$ cat config.mk
export PLATFORM = ihp-sg13g2
export DESIGN_NAME = serial_link_boot_seq_flat
export DESIGN_NICKNAME = d
export VERILOG_FILES = /design/src/rtl/serial_link_boot_seq_if.sv /design/src/rtl/serial_link_boot_seq.sv /design/src/flat_wrapper.sv
export SDC_FILE = /design/constraint.sdc
export NUM_CORES = 1
export LEC_CHECK = 0
export ABC_AREA = 1
export BUFFER_PORTS_ARGS = -buffer_cell sg13g2_buf_2
export CAP_MARGIN = 20
export CORE_UTILIZATION = 38
export DETAILED_ROUTE_END_ITERATION = 10
export GPL_ROUTABILITY_DRIVEN = 0
export PLACE_DENSITY = 0.89
export SLEW_MARGIN = 10
export SYNTH_ARGS = -nofsm -noshare
export SYNTH_HDL_FRONTEND = slang
export SYNTH_SLANG_ARGS = --single-unit
$ cat constraint.sdc
create_clock -name clk_i -period 0.97 [get_ports clk_i]
set_input_delay 0.1455 -clock clk_i [delete_from_list [all_inputs] [get_ports clk_i]]
set_output_delay 0.1455 -clock clk_i [all_outputs]
set_load 0.005 [all_outputs]
$ cat src/rtl/serial_link_boot_seq_if.sv
// serial_link_boot_seq_if
//   APB bundle between the boot sequencer (master) and the serial link
//   register file (slave).
//   paddr_o, psel_o, penable_o, pwrite_o, pwdata_o, pstrb_o : master -> slave
//   pready_i, prdata_i, pslverr_i                           : slave -> master
interface serial_link_boot_seq_if #(
  parameter int unsigned AddrWidth = 32,
  parameter int unsigned DataWidth = 32
);
  logic [AddrWidth-1:0]     paddr_o;
  logic                     psel_o;
  logic                     penable_o;
  logic                     pwrite_o;
  logic [DataWidth-1:0]     pwdata_o;
  logic [DataWidth/8-1:0]   pstrb_o;
  logic                     pready_i;
  logic [DataWidth-1:0]     prdata_i;
  logic                     pslverr_i;

  modport master (
    output paddr_o, psel_o, penable_o, pwrite_o, pwdata_o, pstrb_o,
    input  pready_i, prdata_i, pslverr_i
  );

  modport slave (
    input  paddr_o, psel_o, penable_o, pwrite_o, pwdata_o, pstrb_o,
    output pready_i, prdata_i, pslverr_i
  );
endinterface

$ cat src/rtl/serial_link_boot_seq.sv
// serial_link_boot_seq
//   APB master that brings a serial link out of reset on its own:
//   CTRL=0x300, 0x302, 0x303, settle wait, CTRL=0x003, then polls ISOLATED
//   until it reads zero.
//
// Ports
//   clk_i    : system clock
//   rst_ni   : asynchronous active-low reset
//   start_i  : one-cycle launch pulse, ignored while busy_o=1
//   busy_o   : sequence in progress
//   done_o   : sticky, link ready; cleared by the next accepted start_i
//   error_o  : sticky, pslverr (or poll timeout) seen; cleared by next start_i
//   apb      : APB master port (serial_link_boot_seq_if.master)
//
// Optional build macro
//   SERIAL_LINK_BOOT_SEQ_TIMEOUT_EN : bound the ISOLATED polling to PollLimit
//   non-zero reads, then flag error_o. Undefined: poll indefinitely.
//
// FSM states
//   state  | meaning
//   IDLE   | after reset, waiting for start_i
//   SETUP  | APB setup phase of the current step
//   ACCESS | APB access phase, waiting for pready_i
//   SETTLE | idle bus, counting SettleCycles after clock enable
//   DONE   | link de-isolated, done_o=1
//   ERROR  | pslverr or poll timeout, error_o=1
module serial_link_boot_seq #(
  parameter int unsigned AddrWidth         = 32,
  parameter int unsigned DataWidth         = 32,
  parameter logic [31:0] BaseAddr          = 32'h0,
  parameter logic [31:0] CtrlRegOffset     = 32'h0,
  parameter logic [31:0] IsolatedRegOffset = 32'h8,
  parameter int unsigned SettleCycles      = 50,
  parameter int unsigned PollLimit         = 1024
) (
  input  logic                   clk_i,
  input  logic                   rst_ni,
  input  logic                   start_i,
  output logic                   busy_o,
  output logic                   done_o,
  output logic                   error_o,
  serial_link_boot_seq_if.master apb
);

  typedef enum logic [2:0] {
    IDLE,
    SETUP,
    ACCESS,
    SETTLE,
    DONE,
    ERROR
  } state_e;

  // Zero settle cycles would give a zero-width counter; keep one bit.
  localparam int unsigned SettleW =
    (SettleCycles > 0) ? $clog2(SettleCycles + 1) : 1;
  localparam logic [SettleW-1:0] SettleLoad =
    (SettleCycles > 0) ? SettleW'(SettleCycles - 1) : '0;

  localparam logic [AddrWidth-1:0] CtrlAddr = AddrWidth'(BaseAddr + CtrlRegOffset);
  localparam logic [AddrWidth-1:0] IsoAddr  = AddrWidth'(BaseAddr + IsolatedRegOffset);

  localparam logic [2:0] StepPoll = 3'd4;

  state_e               state_q, state_d;
  logic [2:0]           step_q, step_d;
  logic [SettleW-1:0]   settle_q, settle_d;

`ifdef SERIAL_LINK_BOOT_SEQ_TIMEOUT_EN
  localparam int unsigned PollW = (PollLimit > 0) ? $clog2(PollLimit + 1) : 1;
  // Compare against the last allowed count so the counter never wraps.
  localparam logic [PollW-1:0] PollLast = (PollLimit > 0) ? PollW'(PollLimit - 1) : '0;
  logic [PollW-1:0]     poll_q, poll_d;
`endif

  logic [AddrWidth-1:0] step_addr;
  logic [DataWidth-1:0] step_wdata;
  logic                 step_write;
  logic                 in_xfer;

  // Transfer decode for the current step.
  always_comb begin
    step_addr  = CtrlAddr;
    step_wdata = '0;
    step_write = 1'b1;
    case (step_q)
      3'd0:    step_wdata = DataWidth'(32'h300);
      3'd1:    step_wdata = DataWidth'(32'h302);
      3'd2:    step_wdata = DataWidth'(32'h303);
      3'd3:    step_wdata = DataWidth'(32'h003);
      default: begin
        step_addr  = IsoAddr;
        step_write = 1'b0;
      end
    endcase
  end

  always_ff @(posedge clk_i or negedge rst_ni) begin
    if (!rst_ni) begin
      state_q  <= IDLE;
      step_q   <= '0;
      settle_q <= '0;
`ifdef SERIAL_LINK_BOOT_SEQ_TIMEOUT_EN
      poll_q   <= '0;
`endif
    end else begin
      state_q  <= state_d;
      step_q   <= step_d;
      settle_q <= settle_d;
`ifdef SERIAL_LINK_BOOT_SEQ_TIMEOUT_EN
      poll_q   <= poll_d;
`endif
    end
  end

  always_comb begin
    state_d  = state_q;
    step_d   = step_q;
    settle_d = settle_q;
`ifdef SERIAL_LINK_BOOT_SEQ_TIMEOUT_EN
    poll_d   = poll_q;
`endif
    case (state_q)
      IDLE, DONE, ERROR: begin
        if (start_i) begin
          step_d  = '0;
`ifdef SERIAL_LINK_BOOT_SEQ_TIMEOUT_EN
          poll_d  = '0;
`endif
          state_d = SETUP;
        end
      end
      SETUP: state_d = ACCESS;
      ACCESS: begin
        if (apb.pready_i) begin
          if (apb.pslverr_i) begin
            state_d = ERROR;
          end else if (step_q == 3'd2) begin
            if (SettleCycles == 0) begin
              step_d  = 3'd3;
              state_d = SETUP;
            end else begin
              settle_d = SettleLoad;
              state_d  = SETTLE;
            end
          end else if (step_q == StepPoll) begin
            if (apb.prdata_i == '0) begin
              state_d = DONE;
            end else begin
`ifdef SERIAL_LINK_BOOT_SEQ_TIMEOUT_EN
              if (poll_q == PollLast) begin
                state_d = ERROR;
              end else begin
                poll_d  = poll_q + 1'b1;
                state_d = SETUP;
              end
`else
              state_d = SETUP;
`endif
            end
          end else begin
            step_d  = step_q + 3'd1;
            state_d = SETUP;
          end
        end
      end
      SETTLE: begin
        if (settle_q == '0) begin
          step_d  = 3'd3;
          state_d = SETUP;
        end else begin
          settle_d = settle_q - 1'b1;
        end
      end
      default: state_d = IDLE;
    endcase
  end

  // Outputs decode straight from the state register so an async reset
  // drops the bus immediately.
  assign in_xfer       = (state_q == SETUP) || (state_q == ACCESS);
  assign apb.psel_o    = in_xfer;
  assign apb.penable_o = (state_q == ACCESS);
  assign apb.paddr_o   = in_xfer ? step_addr : '0;
  assign apb.pwrite_o  = in_xfer & step_write;
  assign apb.pwdata_o  = (in_xfer && step_write) ? step_wdata : '0;
  // Strobes are all ones for every transfer; held low off-bus so that the
  // whole port reads zero out of reset.
  assign apb.pstrb_o   = in_xfer ? '1 : '0;

  assign busy_o  = in_xfer || (state_q == SETTLE);
  assign done_o  = (state_q == DONE);
  assign error_o = (state_q == ERROR);

endmodule

$ cat src/flat_wrapper.sv
// flat-port wrapper written by rule: the top's interface ports become plain ports
module serial_link_boot_seq_flat 
#(
  parameter int unsigned AddrWidth         = 32,
  parameter int unsigned DataWidth         = 32,
  parameter logic [31:0] BaseAddr          = 32'h0,
  parameter logic [31:0] CtrlRegOffset     = 32'h0,
  parameter logic [31:0] IsolatedRegOffset = 32'h8,
  parameter int unsigned SettleCycles      = 50,
  parameter int unsigned PollLimit         = 1024
)
  (clk_i, rst_ni, start_i, busy_o, done_o, error_o, apb_paddr_o, apb_psel_o, apb_penable_o, apb_pwrite_o, apb_pwdata_o, apb_pstrb_o, apb_pready_i, apb_prdata_i, apb_pslverr_i);
  serial_link_boot_seq_if #(.AddrWidth(AddrWidth), .DataWidth(DataWidth)) apb_i ();
  input  logic clk_i;
  input  logic rst_ni;
  input  logic start_i;
  output logic busy_o;
  output logic done_o;
  output logic error_o;
  output wire logic [$bits(apb_i.paddr_o)-1:0] apb_paddr_o;
  output wire logic [$bits(apb_i.psel_o)-1:0] apb_psel_o;
  output wire logic [$bits(apb_i.penable_o)-1:0] apb_penable_o;
  output wire logic [$bits(apb_i.pwrite_o)-1:0] apb_pwrite_o;
  output wire logic [$bits(apb_i.pwdata_o)-1:0] apb_pwdata_o;
  output wire logic [$bits(apb_i.pstrb_o)-1:0] apb_pstrb_o;
  input wire logic [$bits(apb_i.pready_i)-1:0] apb_pready_i;
  input wire logic [$bits(apb_i.prdata_i)-1:0] apb_prdata_i;
  input wire logic [$bits(apb_i.pslverr_i)-1:0] apb_pslverr_i;
  assign apb_paddr_o = apb_i.paddr_o;
  assign apb_psel_o = apb_i.psel_o;
  assign apb_penable_o = apb_i.penable_o;
  assign apb_pwrite_o = apb_i.pwrite_o;
  assign apb_pwdata_o = apb_i.pwdata_o;
  assign apb_pstrb_o = apb_i.pstrb_o;
  assign apb_i.pready_i = apb_pready_i;
  assign apb_i.prdata_i = apb_prdata_i;
  assign apb_i.pslverr_i = apb_pslverr_i;
  serial_link_boot_seq #(.AddrWidth(AddrWidth), .DataWidth(DataWidth), .BaseAddr(BaseAddr), .CtrlRegOffset(CtrlRegOffset), .IsolatedRegOffset(IsolatedRegOffset), .SettleCycles(SettleCycles), .PollLimit(PollLimit)) u_core (.clk_i(clk_i), .rst_ni(rst_ni), .start_i(start_i), .busy_o(busy_o), .done_o(done_o), .error_o(error_o), .apb(apb_i));
endmodule
==> metrics, run 1 <==
cell count after synthesis 215; violated checks setup timing; global-route wire length before repair 8.65 mm; startpoint of the worst register-to-register path u_core.state_q[1]$_DFFE_PN0P_; Max H-tree Level 1; Taps Inserted 0; WL final 6.86 mm; Placement Rows 19; detailed router's first-iteration violation count 72; die outline height 110 um; required time reported for the critical path endpoint 1.02 ns; setup ws final -0.152 ns; final cycle utilization of the critical path 1.16; category of cells accounting for the largest share of critical-path delay simple AND/OR/NAND/NOR gates; list of most frequent post-synthesis cells sg13g2_buf_1, sg13g2_nor2_1, sg13g2_nand2_1, sg13g2_inv_1, sg13g2_a21oi_1; Antenna Cells 0; dominant cells by area after synthesis sg13g2_dfrbpq_1, sg13g2_buf_1, sg13g2_nor2_1; area fraction of the dominant cell type after synthesis 0.273; total of flip-flops plus latches after synthesis 12; placeable core area 5380 um2; initial antenna violation count 0; highest clock rate 891 MHz; number of max-fanout violations in the final report 0; post-synthesis cell type with the largest combined area sg13g2_dfrbpq_1; time the worst path needs with I/O delays and setup 1.12 ns; unrepaired setup endpoints after global routing yes; die area 12200 um2; total negative setup slack -1.77 ns; first-pass iteration count of the detailed router 4; static leakage 159 nW; number of hold-slack violations in the final timing report 0; critical path startpoint category flip-flop; die width 110 um; GR Overflow Total 0; outcome finished, violations left; worst-margin pin slew 0.218 ns; worst vdd rail ir drop 9.09 mV; worst path arrival time 1.18 ns; net count of the finished layout 349; Area growth syn-to-layout 50.4%; Final Skew 0.00273 ns; CTS Buf Count 3; I/O pin total 111; PwrDens 1260 nW/um2; Max Root-Sink Buffers 2; count of antenna-violating nets left after detailed routing 0; Yosys Warn Count 1; number of cells on the worst reg-to-reg path 9; aggregate global-route resource usage 0.0642; share of layout cells above drive strength 1 0.342; Placed Cells incl. Taps 277; via count of the first global-routing pass 1355; clock slew at the register clock pins of the worst setup and hold paths 0.04 ns; final-layout worst hold slack 0.224 ns; most used cell along the critical path sg13g2_nor2_1; largest net degree at the start of global routing 9; DRC Markers 0; Finish-stage setup viols 23; clock tree from TritonCTS built; post-route non-filler standard cell count 310; detailed placer's ending HPWL 4.80 mm; Total Power Consumption 4.09 mW; timing startpoint of the critical path u_core.state_q[1]$_DFFE_PN0P_; via count 1437; worst-path fanout max 4; cell with the most instances after synthesis sg13g2_buf_1; master of the slowest instance on the critical path sg13g2_dfrbpq_2; CTS root buf sg13g2_buf_4; cells along the critical path buf_1 -> inv_1 -> nor2_1 -> nor2_1 -> nor2_1 -> nand2_2 -> nor2_2 -> nor2b_1 -> nor2_1; number of logic stages on the critical path including buffering 9; type of destination of the critical path flip-flop; Port Buffer Count 51; worst min-delay path category in -> async; Slew Limit Headroom 0.913; number of sinks handled by clock tree synthesis 12; Core Util, Final 0.603; detailed-route vias per instance 4.64; clock latency reported for the late side of the worst-skew pair 0.17 ns; Post-Synthesis Mean Instance Area 10.0 um2; Initial Util 0.401; start-to-end type of the worst setup path reg -> reg; cell area after technology mapping 2160 um2; average wire per cell in the routed design 22.1 um; number of violations of the max-capacitance limit 0; hold buffer count at CTS 0; biggest cell delay along the critical path 0.21 ns; Final Max Tran Viols 0; Critical path buffers and inverters 2; register area share after synthesis 0.273; number of unique standard cell types used by synthesis 19; most used flip-flop cell after synthesis sg13g2_dfrbpq_1
power breakdown:
group          switching [mW]  total, mW  internal, mW
combinational            1.39       2.75          1.36
clock                   0.100      0.214         0.114
sequential              0.129       1.13          1.00
metrics by stage:
step	instance area (um2)	setup WS, ns
floorplan	2580	0.00354
global placement	2700	0.00309
global route	3240	-0.287
CTS	2930	-0.0506
detailed placement	2700	-0.0350
finish	3240	-0.152
registers in the layout, summed over array words and instances, names as in the netlist:
name,flops
u_core.state_q,3
u_core.settle_q,6
u_core.step_q,3
logic make-up after synthesis:
logic type	count (synthesis)	synth area share
AOI/OAI and AO/OA	17	0.0715
other	1	0.00337
DFF	12	0.273
and+or+nand+nor	99	0.366
xor gates and xnor gates	2	0.0135
buffers and inverters	84	0.273
metal layers:
layer	wire length (um)	vias to the layer above	global-route usage	share of wire
Metal1	-	741	-	-
Metal2	3850	623	0.172	0.56
Metal3	2580	71	0.0916	0.38
Metal4	426	2	0.00475	0.062
Metal5	5	-	0	0.00073
what timing repair did:
item                                   CTS  global route
pin swaps                                9            12
setup buffers                           19            15
gates resized for setup                 20            33
setup endpoints to repair               16            25
endpoints found under the hold margin    0             0
path summary, 6_finish.rpt:
| kind | to | slack [ns] |
|---|---|---|
| worst min-delay path | u_core.settle_q[4]$_DFFE_PN0P_ | 0.22 |
| max in group asynchronous | u_core.settle_q[5]$_DFFE_PN0P_ | 0.54 |
| worst min register to register | u_core.settle_q[2]$_DFFE_PN0P_ | 0.31 |
| worst max register to register | u_core.step_q[0]$_DFFE_PN0P_ | -0.15 |
| worst max-delay path | u_core.step_q[0]$_DFFE_PN0P_ | -0.15 |
| min in group clk_i | u_core.state_q[1]$_DFFE_PN0P_ | 0.23 |
cell usage in the layout (no fill, tap or decap), drive strengths merged:
master,Yosys,final
buf,65,102
tielo,1,59
nor2,40,40
nand2,35,35
inv,19,19
a21oi,13,13
dfrbpq,12,12
nor3,9,9
nor2b,6,6
nand3,5,5
o21ai,4,4
nand2b,3,3
nand4,1,1
xor2,1,1
xnor2,1,1
cell type report:
class | count | area [um2]
inverter | 19 | 127
tie | 59 | 428
timing repair buffer | 99 | 971
fill | 269 | 2140
multi-input combinational | 118 | 1070
clock buffer | 3 | 43.5
sequential | 12 | 601
No activity file was read; power rests on OpenSTA's default activity.
==> inputs of run 2 (changes only) <==
Settings changed: TNS_END_PERCENT set to 5.
==> run 2 against run 1 <==
Net effect:
- the run still ends with setup timing unresolved
- critical path depth is the same
- sequential cell count is the same
- register-to-register slack gained 0.04 ns
- global-route usage shrank 0.23 points
- setup slack gained 0.043 ns
- maximum frequency grew 4.0%
- cell area shrank 5.8%
- routed wire length shrank 5.6%
- utilization shrank 3.5 points
- via count shrank 1.1%
- combinational power shrank 19%
- clock-buffer cell count is the same
==> metrics, run 2 (synthesis results as in run 1) <==
outcome finished, violations left; violated checks setup timing; Core Util, Final 0.568; clock slew at the register clock pins of the worst setup and hold paths 0.04 ns; count of antenna-violating nets left after detailed routing 0; Initial Util 0.401; Slew Limit Headroom 0.917; Final Max Tran Viols 0; total negative setup slack -1.47 ns; I/O pin total 111; worst-path fanout max 4; CTS Buf Count 3; die outline height 110 um; Final Skew 0.000264 ns; register bank with the most flops u_core.settle_q; share of layout cells above drive strength 1 0.312; cells along the critical path buf_1 -> inv_1 -> nor2_2 -> nor2_1 -> nor2_1 -> nand2_2 -> nor2_2 -> nor2b_1 -> nor2_1; Placed Cells incl. Taps 277; first-pass iteration count of the detailed router 4; clock tree from TritonCTS built; start-to-end type of the worst setup path reg -> reg; Area growth syn-to-layout 41.7%; worst path arrival time 1.13 ns; number of hold-slack violations in the final timing report 0; final cycle utilization of the critical path 1.11; worst-margin pin slew 0.208 ns; die area 12200 um2; clock latency reported for the late side of the worst-skew pair 0.17 ns; via count of the first global-routing pass 1286; aggregate global-route resource usage 0.0619; initial antenna violation count 0; max FFs per register 6; highest clock rate 927 MHz; type of destination of the critical path flip-flop; WL final 6.48 mm; die width 110 um; Finish-stage setup viols 24; detailed-route vias per instance 4.61; average wire per cell in the routed design 21.0 um; Antenna Cells 0; final-layout worst hold slack 0.223 ns; detailed router's first-iteration violation count 121; number of sinks handled by clock tree synthesis 12; biggest regs u_core.settle_q x6, u_core.state_q x3, u_core.step_q x3; via count 1421; largest net degree at the start of global routing 9; DRC Markers 0; number of max-fanout violations in the final report 0; number of violations of the max-capacitance limit 0; most frequent cells in the layout sg13g2_tielo, sg13g2_buf_2, sg13g2_buf_1; time the worst path needs with I/O delays and setup 1.08 ns; PwrDens 1180 nW/um2; Placement Rows 19; most used cell along the critical path sg13g2_nor2_1; unrepaired setup endpoints after global routing yes; Port Buffer Count 51; global-route wire length before repair 8.32 mm; required time reported for the critical path endpoint 1.02 ns; critical path startpoint category flip-flop; net count of the finished layout 347; Max Root-Sink Buffers 2; hold buffer count at CTS 0; master of the slowest instance on the critical path sg13g2_dfrbpq_2; GR Overflow Total 0; placeable core area 5380 um2; CTS root buf sg13g2_buf_4; worst vdd rail ir drop 8.02 mV; detailed placer's ending HPWL 4.80 mm; Max H-tree Level 1; biggest cell delay along the critical path 0.22 ns; post-route non-filler standard cell count 308; static leakage 163 nW; leading cell type in the layout, fill and taps excluded sg13g2_tielo; Taps Inserted 0; worst min-delay path category in -> async; setup ws final -0.109 ns
[run 2: layer usage]
layer,vias to the layer above,wire [um],GRT usage,part of all wire
Metal1,736,-,-,-
Metal2,599,3580,0.167,0.55
Metal3,80,2460,0.0893,0.38
Metal4,6,431,0.00198,0.067
Metal5,-,9,0,0.0014
[run 2: final timing paths]
check                                                    start                             end  slack [ns]  cells past startpoint
worst max-delay path             u_core.state_q[1]$_DFFE_PN0P_    u_core.step_q[1]$_DFFE_PN0P_       -0.11                      9
worst min-delay path                                    rst_ni  u_core.settle_q[0]$_DFFE_PN0P_        0.22                      1
worst max register to register   u_core.state_q[1]$_DFFE_PN0P_    u_core.step_q[1]$_DFFE_PN0P_       -0.11                      9
worst min register to register  u_core.settle_q[4]$_DFFE_PN0P_  u_core.settle_q[4]$_DFFE_PN0P_        0.31                      2
max in group asynchronous                               rst_ni  u_core.settle_q[5]$_DFFE_PN0P_        0.55                      2
min in group clk_i                                     start_i   u_core.state_q[1]$_DFFE_PN0P_        0.24                      3
[run 2: layout make-up]
| type | count | area [um2] |
|---|---|---|
| Clock buffer | 3 | 43.5 |
| Inverter | 19 | 122 |
| Timing Repair Buffer | 97 | 833 |
| Tie cell | 59 | 428 |
| Sequential cell | 12 | 602 |
| Fill cell | 303 | 2320 |
| Multi-Input combinational cell | 118 | 1030 |
[run 2: power breakdown]
group / switching (mW) / total [mW] / internal (mW)
Sequential: 0.133 / 1.14 / 1.00
Combinational: 1.24 / 2.24 / 1.00
Clock: 0.0953 / 0.209 / 0.114
[run 2: timing repair]
item,in CTS,in global routing
endpoints found under the setup margin,16,25
setup buffers,10,18
resized for setup,14,20
pin swaps,4,13
[run 2: through the flow]
| stage | worst slack (ns) | total power [mW] | area, um2 |
|---|---|---|---|
| after detailed placement | -0.0350 | 2.75 | 2700 |
| after global placement | 0.00309 | 2.71 | 2700 |
| after floorplan | 0.00354 | 2.20 | 2580 |
| after global routing | -0.189 | 3.85 | 3050 |
| final | -0.109 | 3.59 | 3050 |
| after CTS | -0.0524 | 3.15 | 2850 |
[run 2: critical path: cells and delay by family (launching register included)]
family	cells	cell delay (ns)
and+or+nand+nor	7	0.56
DFF	1	0.22
buffers and inverters	2	0.18
